==> src/rtl/z16_uart_pkg.sv <==
// Shared constants and types for the Z16 memory-mapped UART transmitter.
package z16_uart_pkg;

    localparam logic [15:0] UART_DATA_OFS = 16'd0;
    localparam logic [15:0] UART_STAT_OFS = 16'd2;

    localparam int STAT_FULL_BIT   = 0;
    localparam int STAT_EMPTY_BIT  = 1;
    localparam int STAT_ACTIVE_BIT = 2;
    localparam int STAT_OVF_BIT    = 3;
    localparam int STAT_COUNT_LSB  = 8;
    localparam int STAT_COUNT_W    = 4;

    typedef enum logic [1:0] {
        IDLE  = 2'd0,
        START = 2'd1,
        DATA  = 2'd2,
        STOP  = 2'd3
    } tx_state_t;

endpackage

==> src/rtl/z16_sync_fifo.sv <==
// Single-clock FIFO with show-ahead read data and extended pointers.
module z16_sync_fifo #(
    parameter int WIDTH = 8,
    parameter int DEPTH = 4
) (
    input  logic                     i_clk,
    input  logic                     i_rst,
    input  logic                     i_push,
    input  logic [WIDTH-1:0]         i_wdata,
    input  logic                     i_pop,
    output logic [WIDTH-1:0]         o_rdata,
    output logic                     o_full,
    output logic                     o_empty,
    output logic [$clog2(DEPTH):0]   o_count
);

    localparam int AW = $clog2(DEPTH);

    logic [AW:0]      wptr_q, wptr_d;
    logic [AW:0]      rptr_q, rptr_d;
    logic [WIDTH-1:0] mem_q [DEPTH];
    logic [WIDTH-1:0] mem_d [DEPTH];
    logic             push_ok;
    logic             pop_ok;

    assign o_empty = (wptr_q == rptr_q);
    assign o_full  = (wptr_q[AW] != rptr_q[AW]) &&
                     (wptr_q[AW-1:0] == rptr_q[AW-1:0]);
    assign o_count = wptr_q - rptr_q;
    assign o_rdata = mem_q[rptr_q[AW-1:0]];

    assign push_ok = i_push && !o_full;
    assign pop_ok  = i_pop && !o_empty;

    always_comb begin
        wptr_d = wptr_q;
        rptr_d = rptr_q;
        mem_d  = mem_q;
        if (push_ok) begin
            mem_d[wptr_q[AW-1:0]] = i_wdata;
            wptr_d = wptr_q + 1'b1;
        end
        if (pop_ok) begin
            rptr_d = rptr_q + 1'b1;
        end
    end

    always_ff @(posedge i_clk) begin
        if (i_rst) begin
            wptr_q <= '0;
            rptr_q <= '0;
        end else begin
            wptr_q <= wptr_d;
            rptr_q <= rptr_d;
        end
    end

    // Storage carries no control meaning, so it is left out of reset.
    always_ff @(posedge i_clk) begin
        mem_q <= mem_d;
    end

endmodule

==> src/rtl/z16_uart_tx.sv <==
// Z16 bus-attached UART transmitter: register decode, status and 8N1 framer.
module z16_uart_tx
    import z16_uart_pkg::*;
#(
    parameter int          CLKS_PER_BIT = 16,
    parameter int          FIFO_DEPTH   = 4,
    parameter logic [15:0] BASE_ADDR    = 16'hFF00
) (
    input  logic        i_clk,
    input  logic        i_rst,
    input  logic [15:0] i_addr,
    input  logic [15:0] i_wdata,
    input  logic        i_we,
    input  logic        i_re,
    output logic [15:0] o_rdata,
    output logic        o_txd,
    output logic        o_busy
);

    localparam int BW = $clog2(CLKS_PER_BIT);
    localparam int CW = $clog2(FIFO_DEPTH) + 1;
    localparam logic [BW-1:0] BAUD_LAST = BW'(CLKS_PER_BIT - 1);

    logic          sel_data;
    logic          sel_stat;
    logic          push;
    logic          pop;
    logic          fifo_full;
    logic          fifo_empty;
    logic [CW-1:0] fifo_count;
    logic [7:0]    fifo_rdata;
    logic [15:0]   status;
    logic          tx_active;
    logic          bit_end;

    tx_state_t     state_q, state_d;
    logic [BW-1:0] baud_q, baud_d;
    logic [2:0]    bit_q, bit_d;
    logic [7:0]    shift_q, shift_d;
    logic          txd_q, txd_d;
    logic          ovf_q, ovf_d;
    logic [15:0]   rdata_q, rdata_d;

    logic unused_wdata;
    assign unused_wdata = ^{i_wdata[15:8], i_wdata[7:4], i_wdata[2:0]};

    assign sel_data = (i_addr == BASE_ADDR + UART_DATA_OFS);
    assign sel_stat = (i_addr == BASE_ADDR + UART_STAT_OFS);

    // Fullness is the registered value, so a same-cycle pop never admits a store.
    assign push = i_we && sel_data && !fifo_full;

    z16_sync_fifo #(
        .WIDTH (8),
        .DEPTH (FIFO_DEPTH)
    ) u_fifo (
        .i_clk   (i_clk),
        .i_rst   (i_rst),
        .i_push  (push),
        .i_wdata (i_wdata[7:0]),
        .i_pop   (pop),
        .o_rdata (fifo_rdata),
        .o_full  (fifo_full),
        .o_empty (fifo_empty),
        .o_count (fifo_count)
    );

    assign tx_active = (state_q != IDLE);
    assign o_busy    = tx_active || !fifo_empty;
    assign o_txd     = txd_q;
    assign o_rdata   = rdata_q;

    always_comb begin
        status = '0;
        status[STAT_FULL_BIT]   = fifo_full;
        status[STAT_EMPTY_BIT]  = fifo_empty;
        status[STAT_ACTIVE_BIT] = tx_active;
        status[STAT_OVF_BIT]    = ovf_q;
        status[STAT_COUNT_LSB +: STAT_COUNT_W] = STAT_COUNT_W'(fifo_count);
    end

    always_comb begin
        ovf_d = ovf_q;
        if (i_we && sel_stat && i_wdata[STAT_OVF_BIT]) begin
            ovf_d = 1'b0;
        end
        if (i_we && sel_data && fifo_full) begin
            ovf_d = 1'b1;
        end
        rdata_d = (i_re && sel_stat) ? status : 16'h0000;
    end

    assign bit_end = (baud_q == BAUD_LAST);

    always_comb begin
        state_d = state_q;
        baud_d  = baud_q;
        bit_d   = bit_q;
        shift_d = shift_q;
        pop     = 1'b0;
        if (state_q != IDLE) begin
            baud_d = bit_end ? '0 : baud_q + 1'b1;
        end
        case (state_q)
            IDLE: begin
                if (!fifo_empty) begin
                    pop     = 1'b1;
                    shift_d = fifo_rdata;
                    baud_d  = '0;
                    state_d = START;
                end
            end
            START: begin
                if (bit_end) begin
                    bit_d   = 3'd0;
                    state_d = DATA;
                end
            end
            DATA: begin
                if (bit_end) begin
                    shift_d = {1'b0, shift_q[7:1]};
                    bit_d   = bit_q + 3'd1;
                    if (bit_q == 3'd7) begin
                        state_d = STOP;
                    end
                end
            end
            STOP: begin
                if (bit_end) begin
                    if (!fifo_empty) begin
                        pop     = 1'b1;
                        shift_d = fifo_rdata;
                        state_d = START;
                    end else begin
                        state_d = IDLE;
                    end
                end
            end
            default: state_d = IDLE;
        endcase
    end

    // Line level is registered from the next state to keep o_txd glitch-free.
    always_comb begin
        case (state_d)
            START:   txd_d = 1'b0;
            DATA:    txd_d = shift_d[0];
            default: txd_d = 1'b1;
        endcase
    end

    always_ff @(posedge i_clk) begin
        if (i_rst) begin
            state_q <= IDLE;
            baud_q  <= '0;
            bit_q   <= '0;
            shift_q <= '0;
            txd_q   <= 1'b1;
            ovf_q   <= 1'b0;
            rdata_q <= '0;
        end else begin
            state_q <= state_d;
            baud_q  <= baud_d;
            bit_q   <= bit_d;
            shift_q <= shift_d;
            txd_q   <= txd_d;
            ovf_q   <= ovf_d;
            rdata_q <= rdata_d;
        end
    end

endmodule
==> config.mk <==
export PLATFORM = asap7
export DESIGN_NAME = z16_uart_tx
export DESIGN_NICKNAME = d
export VERILOG_FILES = /design/src/rtl/z16_uart_pkg.sv /design/src/rtl/z16_sync_fifo.sv /design/src/rtl/z16_uart_tx.sv
export SDC_FILE = /design/constraint.sdc
export NUM_CORES = 1
export LEC_CHECK = 0
export ABC_CLOCK_PERIOD_IN_PS = 450
export BUFFER_PORTS_ARGS = -buffer_cell BUFx2_ASAP7_75t_R
export CELL_PAD_IN_SITES_DETAIL_PLACEMENT = 1
export CELL_PAD_IN_SITES_GLOBAL_PLACEMENT = 1
export CORE_ASPECT_RATIO = 0.6
export CORE_MARGIN = 1
export CORE_UTILIZATION = 30
export CORNER = TC
export DETAILED_ROUTE_END_ITERATION = 16
export PLACE_DENSITY_LB_ADDON = 0.05
export SYNTH_ARGS = -nofsm -noshare
export SYNTH_HDL_FRONTEND = slang
export SYNTH_HIERARCHICAL = 1
export SYNTH_MINIMUM_KEEP_SIZE = 0
export SYNTH_SLANG_ARGS = --single-unit
==> constraint.sdc <==
# times in ps, capacitances in fF
create_clock -name i_clk -period 450 [get_ports i_clk]
set_clock_uncertainty 20 [all_clocks]
set_input_delay 22.5 -clock i_clk [delete_from_list [all_inputs] [get_ports i_clk]]
set_output_delay 22.5 -clock i_clk [all_outputs]
set_load 0.5 [all_outputs]
== Word level (Yosys, flattened, before mapping) ==
Cells that the tools add are included.
Word-level totals
  input bits: 36
  logic and storage cells: 92
  bits in registers: 73
  output and inout port bits: 18
Cells by class
  add/sub/neg operators: 5
  bitwise gates (word level): 3
  magnitude comparators: 3
  reduce and logical (&&, ||, !) cells: 21
  eq/ne operators: 15
  multiplexer cells: 30
Operators by type and width (count)
  $mux W8: 6
  $bwmux W32: 1
  $eq A16 B16 Y1 const B: 2
  $pmux W8 S3: 1
  $bmux W8 S2: 1
  $demux W8 S2: 1
  $mux W4: 4
  $logic_and A1 B1 Y1: 10
  $mux W2: 5
  $add A3 B1 Y3 const B: 3
  $pmux W2 S4: 1
  $eq A2 B2 Y1 const B: 3
  $ge A3 B3 Y1 const B: 2
  $mux W3: 2
  $ne A2 B2 Y1 const B: 3
  $not A2 Y3: 2
  $pmux W3 S2: 1
  $reduce_and A3 Y1: 2
  $reduce_bool A2 Y1: 3
  $mux W1: 5
  $add A4 B1 Y4 const B: 1
  $eq A2 B1 Y1 const B: 2
  $eq A4 B4 Y1 const B: 1
  $pmux W1 S2: 2
  other kinds (12): 13

== Depth between registers and ports, before layout ==
Gate-level depths: netlist of the first run.
  depth in word-level cells: 8
  mapped depth: 10
  depth with buffers taken out: 8

== Modules after synthesis ==
The synthesis of the first run kept the hierarchy.
By module, submodules not included
  z16_sync_fifo: seq. area each 11.081 sq um, cells an instance 226, area an instance 28.562 sq um, times used 1
  z16_uart_tx: seq. area each 7.582 sq um, cells an instance 192, area an instance 22.876 sq um, times used 1

== Worst setup path before layout of the first run ==
Ideal clock, no wire load.
  path type: flip-flop to flip-flop
  from: reg u_fifo.rptr_q[1]
  to: reg u_fifo.wptr_q[1]
  data required time: 412.4 ps
  path buffers: 3
  library setup time: 17.6 ps
  stages on the path, launching flop included: 11
  slack: 93.7 ps
  period minus slack after synthesis: 356.3 ps
  arrival time: 318.7 ps
  cell sequence: DFFHQNx1 -> BUFx3 -> XNOR2x2 -> AND3x1 -> INVx1 -> AND3x1 -> OA31x2 -> BUFx6f -> AND3x1 -> BUFx6f -> OA21x2
On the way
  word-level cells in the longest chain between the ends: 5
Ends and longest elaborated chain
  from (decl): line z16_sync_fifo.sv:20  | logic [AW:0] rptr_q, rptr_d;
  from (signal assigned): line z16_sync_fifo.sv:54  | rptr_q <= rptr_d;
  $eq A2 B2 Y1: line z16_sync_fifo.sv:28  | (wptr_q[AW-1:0] == rptr_q[AW-1:0]);
  $logic_and A1 B1 Y1: line z16_sync_fifo.sv:27  | assign o_full = (wptr_q[AW] != rptr_q[AW]) &&
  via fifo_full: line z16_uart_tx.sv:28  | logic fifo_full;
  $logic_not A1 Y1: line z16_uart_tx.sv:51  | assign push = i_we && sel_data && !fifo_full;
  $logic_and A1 B1 Y1: line z16_uart_tx.sv:51
  via push: line z16_uart_tx.sv:26  | logic push;
  $logic_and A1 B1 Y1: line z16_sync_fifo.sv:32  | assign push_ok = i_push && !o_full;
  to (signal assigned): line z16_sync_fifo.sv:53  | wptr_q <= wptr_d;
  to (decl): line z16_sync_fifo.sv:19  | logic [AW:0] wptr_q, wptr_d;
The timed path passes the listed nets, and every way through them passes these cells.
A chain may end at the register's enable or synchronous reset.

== Worst setup path in the final report of the first run ==
  from: reg u_fifo.rptr_q[2]
  to: reg u_fifo/mem_q[4] (netlist name)
On the way
  word-level cells in the longest chain between the ends: 5
Ends and longest elaborated chain
  $ne A1 B1 Y1: line z16_sync_fifo.sv:27
  $logic_and A1 B1 Y1: line z16_sync_fifo.sv:27
  via fifo_full: line z16_uart_tx.sv:28
  $logic_not A1 Y1: line z16_uart_tx.sv:51
  $logic_and A1 B1 Y1: line z16_uart_tx.sv:51
  via push: line z16_uart_tx.sv:26
  $logic_and A1 B1 Y1: line z16_sync_fifo.sv:32
  to (signal assigned): line z16_sync_fifo.sv:60  | mem_q <= mem_d;
  to (decl): line z16_sync_fifo.sv:21  | logic [WIDTH-1:0] mem_q [DEPTH];
The timed path passes the listed nets, and every way through them passes these cells.

==> flow_summary_export.csv, run 1 <==
group,metric,value,unit
logic_synthesis,synth_xor_area_share,3.15,%
logic_synthesis,syn_inst,418,
outcome,run_status,"finished clean",
sta,worst_slew_pin_slew,118,ps
drt,ant_nets,0,
global_routing,use_m3,10.9,%
sta,period_minus_slack,374,ps
die,die_x,18.9,um
logic_synthesis,synth.top_cell.area_share,36.3,%
power,switchingPower,0.0000677,W
global_routing,use_m4,2.82,%
logic_synthesis,synth-compound-area-share,25.7,%
clock_network,cts_buffer_depth,2,
drt,drc_errors,0,
logic_synthesis,yosysWarnings,33,
global_routing,grt_pass1_vias,3671,
logic_synthesis,seq_area_frac_synth,36.3,%
sta,rsz0062_at_grt,"false",
logic_synthesis,synth_comb_area_leader,"compound AO/OA/AOI/OAI gates",
place,io_buffers,36,
global_routing,grt_use_m2,17.4,%
global_routing,grt_overflow,0,
global_routing,grtUsageTotal,6.65,%
power,seqPwrFrac,54.2,%
power,p_per_area,5280,nW/um^2
sta,setup_viol,0,
power,combPwrFrac,3.8,%
clock_network,clock_latency,63,ps
logic_synthesis,synth_area_leaders,"DFFHQNx1, OA21x2, NAND2x1",
clock_network,cts_tree,"done",
logic_synthesis,ys_types,35,
worst_setup_path,reg2reg_from,"u_fifo/rptr_q[2]$_SDFFE_PP0P_",
power,p_leak,59.2,nW
drt,wl_per_cell,2.17,um
clock_network,cts_buffers,9,
finish,design_area,58.5,um^2
clock_network,cts.sinks,64,
logic_synthesis,syn_avg_cell_area,0.123,um^2
die,die_area,230,um^2
place,routabilityCongestion,0.525,
worst_setup_path,path_class,"reg -> reg",
worst_setup_path,r2r_setup_slack,76,ps
sta,hold_viol_final,0,
clock_network,clk_pin_slew,22,ps
sta,fin_crit_sh,83.1,%
power,p_int,0.000241,W
global_routing,grt_start_max_net_pins,36,
logic_synthesis,synth_ff_type,"DFFHQNx1",
sta,slew_violations,0,
worst_setup_path,worstPathMaxFanout,11,
drt,routed_wl,1.20,mm
hold_path,min_from,"i_rst",
global_routing,grt_first_pass_wirelength,1.90,mm
logic_synthesis,synthAdderAreaFrac,0.397,%
worst_setup_path,cp_data_arrival_time,405,ps
finish,diodes,0,
run,drv_cap,0,
hold_path,hold_class,"in -> reg",
power,power_switching_share,21.9,%
sta,timing.hold.ws,4.29,ps
logic_synthesis,yosysTopAreaCell,"DFFHQNx1",
sta,fmax,2.68,GHz
die,rows,37,
drt,via_per_inst,6.76,
logic_synthesis,ys_ff_latch,64,
worst_setup_path,end_kind,"register",
finish,drive_above_1_share,38.8,%
worst_setup_path,required,481,ps
die,core-area,168,um^2
logic_synthesis,async_flop_share,0,%
clock_network,clockRootBuffer,"BUFx4",
worst_setup_path,r2r_cells,7,
hold_path,hold_end,"bit_q[1]$_SDFFE_PP0P_",
sta,slew_headroom,63.2,%
finish,fin_nets,514,
drt,first_pass_iters,4,
die,ioPinCount,54,
clock_network,htreeDepth,3,
drt,vias,3756,
global_routing,busiest_layer,"M2",
sta,fin_setup_tns,0,ps
logic_synthesis,yosys.area_share.simple,23.1,%
die,chipHeight,12.1,um
power,pwr-share-clk,42.0,%
power,ir_worst_vdd,1.73,mV
worst_setup_path,start_kind,"register",
drt,dr.first_iter.drc_count,57,
die,start_util,30.6,%
worst_setup_path,r2r-end,"u_fifo/mem_q[4]$_DFFE_PP_",
hold_path,hold_depth,4,
logic_synthesis,synth_area,51.4,um^2
place,placed_area,54.6,um^2
place,dpl.hpwl,836,um
clock_network,post-cts-setup-buffers,0,
finish,area_delta_synth_final,13.7,%
==> critical path, stage by stage, from the launching register on <==
cell and delay (ps):
DFFHQNx1 68, XOR2x2 43, AND3x1 25, INVx1 11, AND3x1 34, OA31x2 53
AND3x1 67, OA21x2 37
==> flip-flops by register name, summed over array words and instances, names as in the netlist, 2 cells and up <==
register / count
u_fifo/wptr_q: 3
shift_q: 8
u_fifo/mem_q: 32
o_rdata: 7
state_q: 2
bit_q: 3
baud_q: 4
u_fifo/rptr_q: 3
==> layout by cell type (no fill, tap or decap), types with 2 or more instances in the layout <==
cell type,instances
BUFx3,12
OR2x2,3
OA31x2,2
AND4x1,14
OR4x1,22
XOR2x2,2
XNOR2x2,7
AO21x1,24
TIELOx1,9
AND3x1,9
OAI21x1,9
AO31x2,2
OA21x2,47
DFFHQNx1,64
BUFx2,67
BUFx10,2
NOR2x1,16
INVx1,63
BUFx4,9
NAND2x1,33
AND2x2,14
OA211x2,10
OR5x1,2
NAND3x1,2
BUFx4f,2
AO222x2,5
AOI221x1,5
OR3x1,11
AOI21x1,6
==> routing by layer <==
metal | up-vias | wire, um
M1 | 1524 | -
M5 | 0 | 26
M2 | 2066 | 624
M3 | 143 | 474
M6 | 0 | 0
M7 | - | 0
M4 | 23 | 78
==> worst max-delay path by stage <==
stage | startpoint | end | slack [ps] | cells past startpoint
after floorplan | u_fifo/rptr_q[1]$_SDFFE_PP0P_ | u_fifo/wptr_q[1]$_SDFFE_PP0P_ | 94 | 10
after global placement | u_fifo/rptr_q[2]$_SDFFE_PP0P_ | u_fifo/mem_q[4]$_DFFE_PP_ | 74 | 7
after detailed placement | u_fifo/rptr_q[2]$_SDFFE_PP0P_ | u_fifo/mem_q[5]$_DFFE_PP_ | 73 | 7
after CTS | u_fifo/rptr_q[2]$_SDFFE_PP0P_ | u_fifo/mem_q[5]$_DFFE_PP_ | 73 | 7
after global routing | u_fifo/rptr_q[2]$_SDFFE_PP0P_ | u_fifo/mem_q[5]$_DFFE_PP_ | 58 | 7
final | u_fifo/rptr_q[2]$_SDFFE_PP0P_ | u_fifo/mem_q[4]$_DFFE_PP_ | 76 | 7
==> logic make-up (layout without fill, tap and decap cells) <==
| kind of cell | count (synthesis) | in the layout |
|---|---|---|
| AND/OR/NAND/NOR | 127 | 127 |
| AO/OA/AOI/OAI | 114 | 114 |
| buffers and inverters | 101 | 157 |
| flip-flops | 64 | 64 |
| XOR/XNOR | 10 | 10 |
| adder cells (fa/ha/maj) | 1 | 1 |
| other | 1 | 9 |
==> power groups by stage <==
stage | clock (W) | sequential [W] | combinational, W
finish | 0.000130 | 0.000167 | 0.0000116
global route | 0.000140 | 0.000167 | 0.0000125
CTS | 0.000134 | 0.000167 | 0.0000115
detailed placement | 0 | 0.000174 | 0.00000875
global placement | 0 | 0.000174 | 0.00000867
floorplan | 0 | 0.000174 | 0.00000369
==> final cells by class <==
type	instances	area, um^2
inverters	64	2.84
fillers	1006	110
repair buffers	77	5.79
clock inverters	1	0.0729
well taps	74	2.16
clock buffers	15	1.71
flip-flops and latches	64	18.7
multi-input cells	252	26.9
tie cells	9	0.394
==> timing repair <==
item | CTS | global route
hold endpoints to repair | 49 | 2
gates resized for setup | 0 | 0
hold buffers | 27 | 2
==> through the flow <==
step / worst slack (ps) / utilization (%) / power (W) / instances
CTS: 73.2 / 34.7 / 0.000313 / 554
finish: 76.3 / 34.8 / 0.000309 / 556
global route: 57.5 / 34.8 / 0.000320 / 556
detailed placement: 73.0 / 32.4 / 0.000183 / 511
global placement: 73.8 / 32.4 / 0.000183 / 511
floorplan: 93.7 / - / 0.000178 / 426
==> cells in the mapped netlist (5+ instances only) <==
cell type  instances
AND3x1             9
AO222x2            5
XNOR2x2            7
AOI21x1            6
OAI21x1            9
BUFx3              6
AND4x1            14
INVx1             63
OR3x1             11
OA21x2            47
AO21x1            24
NAND2x1           33
BUFx2             28
AND2x2            14
AOI221x1           5
NOR2x1            16
DFFHQNx1          64
OA211x2           10
OR4x1             22
Note: power is estimated with default switching activity, not from simulation.
==> run 2: changes to the inputs <==
- ABC_CLOCK_PERIOD_IN_PS: 450 -> 345
- clock period: 450 -> 345 ps (I/O delays scaled with it)
==> run 2 against run 1 <==
Effect of this change: non-clock buffer count rose by 22; largest power group is now clock; maximum frequency rose by 13%; flip-flop and latch count did not move; hold slack got worse by 3.2 ps; combinational power rose by 51%; largest cell class unchanged; global-route usage barely moved; power rose by 51%; critical path type unchanged.
==> flow_summary_export.csv, run 2 (synthesis gave the netlist of run 1 again) <==
group,metric,value,unit
finish,regMostFlops,"u_fifo/mem_q",
clock_network,cts_tree,"done",
drt,wl_m4,71,um
global_routing,grtUsageTotal,6.70,%
finish,area_delta_synth_final,19.6,%
drt,m3_length,482,um
drt,ant_nets,0,
finish,diodes,0,
sta,fmax,3.03,GHz
drt,wirelength_m2,642,um
sta,slew_headroom,73.0,%
drt,via_per_inst,6.66,
drt,first_pass_iters,4,
die,chipHeight,12.1,um
worst_setup_path,cp_data_arrival_time,362,ps
worst_setup_path,required,377,ps
sta,timing.hold.ws,1.07,ps
die,rows,37,
clock_network,clk_pin_slew,23,ps
place,dpl.hpwl,865,um
finish,fillers,1021,
outcome,run_status,"finished clean",
die,ioPinCount,54,
run,drv_cap,0,
clock_network,cts_buffers,9,
sta,worst_slew_pin_slew,86.3,ps
clock_network,htreeDepth,3,
drt,drc_errors,0,
worst_setup_path,end_kind,"register",
die,start_util,30.6,%
global_routing,grt_start_max_net_pins,36,
finish,drive_above_1_share,42.1,%
clock_network,clock_latency,64,ps
worst_setup_path,worstPathMaxFanout,17,
sta,slew_violations,0,
power,p_per_area,7560,nW/um^2
sta,fin_crit_sh,95.8,%
die,die_area,230,um^2
die,die_x,18.9,um
worst_setup_path,path_class,"reg -> reg",
drt,wl_per_cell,2.11,um
sta,period_minus_slack,330,ps
drt,routed_wl,1.22,mm
clock_network,cts.sinks,64,
clock_network,cts_buffer_depth,2,
hold_path,hold_class,"in -> reg",
global_routing,grt_first_pass_wirelength,1.93,mm
drt,dr.first_iter.drc_count,72,
sta,rsz0062_at_grt,"false",
sta,setup_viol,0,
clock_network,clockRootBuffer,"BUFx4",
worst_setup_path,start_kind,"register",
sta,fin_setup_tns,0,ps
power,p_leak,65.3,nW
finish,final_common_cell,"BUFx2",
place,routabilityCongestion,0.534,
die,core-area,168,um^2
sta,hold_viol_final,0,
finish,most-common-layout-cells,"BUFx2, DFFHQNx1, INVx1",
finish,largest_register_ffs,32,
place,io_buffers,36,
power,ir_worst_vdd,2.16,mV
global_routing,grt_overflow,0,
drt,vias,3849,
global_routing,grt_pass1_vias,3791,
finish,fin_nets,536,
run 2: cell count changes in the layout (fill, tap and decap cells not counted), moves of 2 or more:
cell | previous run | this run
BUFx3 | 12 | 25
BUFx10 | 2 | 4
BUFx24 | 0 | 2
AND3x2 | 0 | 2
BUFx2 | 67 | 71
BUFx6f | 0 | 3
BUFx4f | 2 | 0
AND3x1 | 9 | 7
run 2: where the power goes:
part | switching [W] | internal, W | total, W
clock network | 0.0000851 | 0.000144 | 0.000229
registers | 0.00000000893 | 0.000218 | 0.000218
logic | 0.00000796 | 0.00000945 | 0.0000175
total | 0.0000931 | 0.000372 | 0.000465
run 2: worst paths after layout:
kind | startpoint | endpoint | slack (ps) | depth (start not counted)
min | i_rst | baud_q[2]$_SDFF_PP0_ | 1 | 4
max | u_fifo/wptr_q[2]$_SDFFE_PP0P_ | u_fifo/wptr_q[1]$_SDFFE_PP0P_ | 15 | 9
max reg2reg | u_fifo/wptr_q[2]$_SDFFE_PP0P_ | u_fifo/wptr_q[1]$_SDFFE_PP0P_ | 15 | 9
min reg2reg | u_fifo/mem_q[9]$_DFFE_PP_ | u_fifo/mem_q[9]$_DFFE_PP_ | 33 | 1
run 2: what timing repair did:
item / 4_1_cts / 5_1_grt
setup buffers: 0 / 2
endpoints found under the hold margin: 56 / 1
setup endpoints to repair: 0 / 2
gates resized for setup: 0 / 1
hold buffers: 33 / 1
run 2: per-layer routing:
layer | track usage (%) | up-vias | part of all wire, %
M1 | - | 1568 | -
M2 | 17.7 | 2125 | 53
M3 | 11.0 | 133 | 40
M4 | 2.68 | 23 | 5.8
M5 | 1.56 | 0 | 1.8
M6 | 0 | 0 | 0
M7 | 0 | - | 0
run 2: per-stage QoR:
stage,cells,area [um^2],worst slack [ps],power [W],utilization [%]
5_1_grt,578,61.5,5.63,0.000479,36.5
6_report,578,61.5,14.5,0.000465,36.5
3_3_place_gp,526,56.2,14.4,0.000239,33.4
2_1_floorplan,426,52.0,-8.29,0.000232,-
4_1_cts,575,61.2,5.31,0.000469,36.4
3_5_place_dp,526,56.2,14.0,0.000239,33.4
run 2: critical path: stages (launching register included):
cell and delay [ps]:
DFFHQNx1 69, XOR2x2 44, AND3x1 29, INVx1 10, AND3x2 21, INVx1 11, AO31x2 27, BUFx3 35
OA21x2 29, OA21x2 21
run 2: layout make-up:
type,count,area (um^2),area share [%]
clock buffers,15,2.48,4.03
clock inverters,1,0.0729,0.119
inverters,64,2.84,4.62
multi-input cells,252,27.0,43.8
flip-flops and latches,64,18.7,30.3
well taps,74,2.16,3.51
tie cells,9,0.394,0.640
repair buffers,99,7.93,12.9
==> run 3: changes to the inputs <==
- CAP_MARGIN: not set -> 20
- CTS_BUF_LIST: not set -> BUFx4_ASAP7_75t_R BUFx8_ASAP7_75t_R BUFx16f_ASAP7_75t_R
==> run 3 against run 2 <==
Effect of this change: combinational power is essentially flat; non-clock buffer count shrank 1; global-route usage is essentially flat.
==> flow_summary_export.csv, run 3 (synthesis gave the netlist of run 1 again) <==
group,metric,value,unit
outcome,run_status,"finished clean",
sta,layout_setup_ws,14.1,ps
worst_setup_path,start_kind,"register",
worst_setup_path,worstPathMaxFanout,17,
worst_setup_path,crit_start,"u_fifo/wptr_q[2]$_SDFFE_PP0P_",
global_routing,grt_pass1_vias,3793,
sta,rsz0062_at_grt,"false",
drt,routed_wl,1.21,mm
die,die_x,18.9,um
global_routing,grt_first_pass_wirelength,1.92,mm
die,ioPinCount,54,
power,power,0.000415,W
die,chipHeight,12.1,um
finish,most-common-layout-cells,"BUFx2, DFFHQNx1, INVx1",
sta,slew_violations,0,
finish,design_area,60.8,um^2
worst_setup_path,reg2reg_from,"u_fifo/wptr_q[2]$_SDFFE_PP0P_",
sta,hold_viol_final,0,
die,die_area,230,um^2
sta,worst_slew_pin_slew,87.4,ps
worst_setup_path,cp_data_arrival_time,363,ps
clock_network,cts.sinks,64,
drt,first_pass_iters,4,
worst_setup_path,crit_slowest_cell,"DFFHQNx1",
die,rows,37,
die,start_util,30.6,%
clock_network,clockRootBuffer,"BUFx4",
clock_network,clock_latency,64,ps
run,drv_cap,0,
worst_setup_path,required,377,ps
finish,area_delta_synth_final,18.2,%
power,p_per_area,6820,nW/um^2
global_routing,grt_overflow,0,
drt,vias,3855,
clock_network,cts_tree,"done",
sta,period_minus_slack,331,ps
finish,fillers,1020,
finish,fin_nets,535,
sta,fin_crit_sh,95.9,%
clock_network,cts_buffer_depth,2,
finish,drive_above_1_share,41.9,%
global_routing,grtUsageTotal,6.66,%
power,p_leak,64.2,nW
finish,diodes,0,
sta,fmax,3.02,GHz
place,dp_slack,14.0,ps
finish,final_common_cell,"BUFx2",
drt,dr.first_iter.drc_count,70,
drt,drc_errors,0,
clock_network,cts_buffers,9,
drt,wl_per_cell,2.10,um
clock_network,htreeDepth,3,
finish,largest_register_ffs,32,
drt,ant_nets,0,
worst_setup_path,r2r-end,"u_fifo/wptr_q[1]$_SDFFE_PP0P_",
place,routabilityCongestion,0.534,
worst_setup_path,crit_end,"u_fifo/wptr_q[1]$_SDFFE_PP0P_",
worst_setup_path,r2r_cells,9,
worst_setup_path,path_class,"reg -> reg",
place,io_buffers,36,
worst_setup_path,crit_chain,"XOR2x2, AND3x1, INVx1, AND3x2, INVx1, AO31x2, BUFx3, OA21x2, OA21x2",
worst_setup_path,slowest_delay,69,ps
worst_setup_path,r2r_setup_slack,14,ps
place,dpl.hpwl,865,um
worst_setup_path,end_kind,"register",
sta,setup_viol,0,
global_routing,grt_start_max_net_pins,36,
power,ir_worst_vdd,1.81,mV
clock_network,clk_pin_slew,23,ps
finish,regMostFlops,"u_fifo/mem_q",
sta,slew_headroom,72.7,%
sta,timing.hold.ws,0.619,ps
hold_path,hold_class,"in -> reg",
die,core-area,168,um^2
drt,via_per_inst,6.68,
place,placed_area,56.2,um^2
==> run 3: where the power goes <==
group	switching (W)	internal, W
clock network	0.0000853	0.0000941
registers	0.00000000895	0.000218
logic	0.00000788	0.00000930
total	0.0000932	0.000321
==> run 3: cell type report <==
| cell class | count | area [um^2] | area share [%] |
|---|---|---|---|
| Inverter | 64 | 2.84 | 4.68 |
| Sequential cell | 64 | 18.7 | 30.7 |
| Clock inverter | 4 | 0.248 | 0.408 |
| Tie cell | 9 | 0.394 | 0.647 |
| Timing Repair Buffer | 98 | 7.86 | 12.9 |
| Multi-Input combinational cell | 252 | 27.0 | 44.4 |
| Tap cell | 74 | 2.16 | 3.55 |
| Clock buffer | 12 | 1.66 | 2.73 |
==> run 3: how the worst min path moves through the flow <==
stage	from	to	slack (ps)	cells after the start
final	i_rst	bit_q[2]$_SDFFE_PP0P_	0.6	4
after detailed placement	i_wdata[1]	u_fifo/mem_q[25]$_DFFE_PP_	31	2
after floorplan	i_rst	shift_q[1]$_SDFFE_PP0P_	-5	1
after CTS	i_rst	shift_q[7]$_SDFFE_PP0P_	0.04	4
after global routing	i_rst	baud_q[2]$_SDFF_PP0_	0.07	4
after global placement	i_wdata[7]	u_fifo/mem_q[31]$_DFFE_PP_	30	2
==> run 3: metrics by stage <==
step                util [%]  cells  TNS (ps)
finish                  36.1    577         0
global route            36.1    577         0
CTS                     36.0    575         0
detailed placement      33.4    526         0
global placement        33.4    526         0
floorplan                  -    426     -81.2
==> run 3: critical path, delay by kind of cell, from the launching register on <==
family	cells	cell delay, ps
flops	1	69
compound gates	3	78
xor+xnor	1	44
simple gates	2	50
buf+inv	3	56
==> run 3: per-layer routing <==
| metal | global-route usage (%) | share of wire [%] | up-vias | wire length (um) |
|---|---|---|---|---|
| M3 | 10.9 | 39 | 137 | 472 |
| M1 | - | - | 1566 | - |
| M6 | 0 | 0 | 0 | 0 |
| M4 | 2.68 | 6.4 | 24 | 78 |
| M2 | 17.6 | 53 | 2128 | 637 |
| M5 | 1.56 | 1.9 | 0 | 23 |
| M7 | 0 | 0 | - | 0 |
==> run 3: repair_timing <==
item,in CTS,in global routing
hold buffers,33,0
setup buffers,0,2
resized for setup,0,1
endpoints found under the setup margin,0,2
endpoints found under the hold margin,56,0
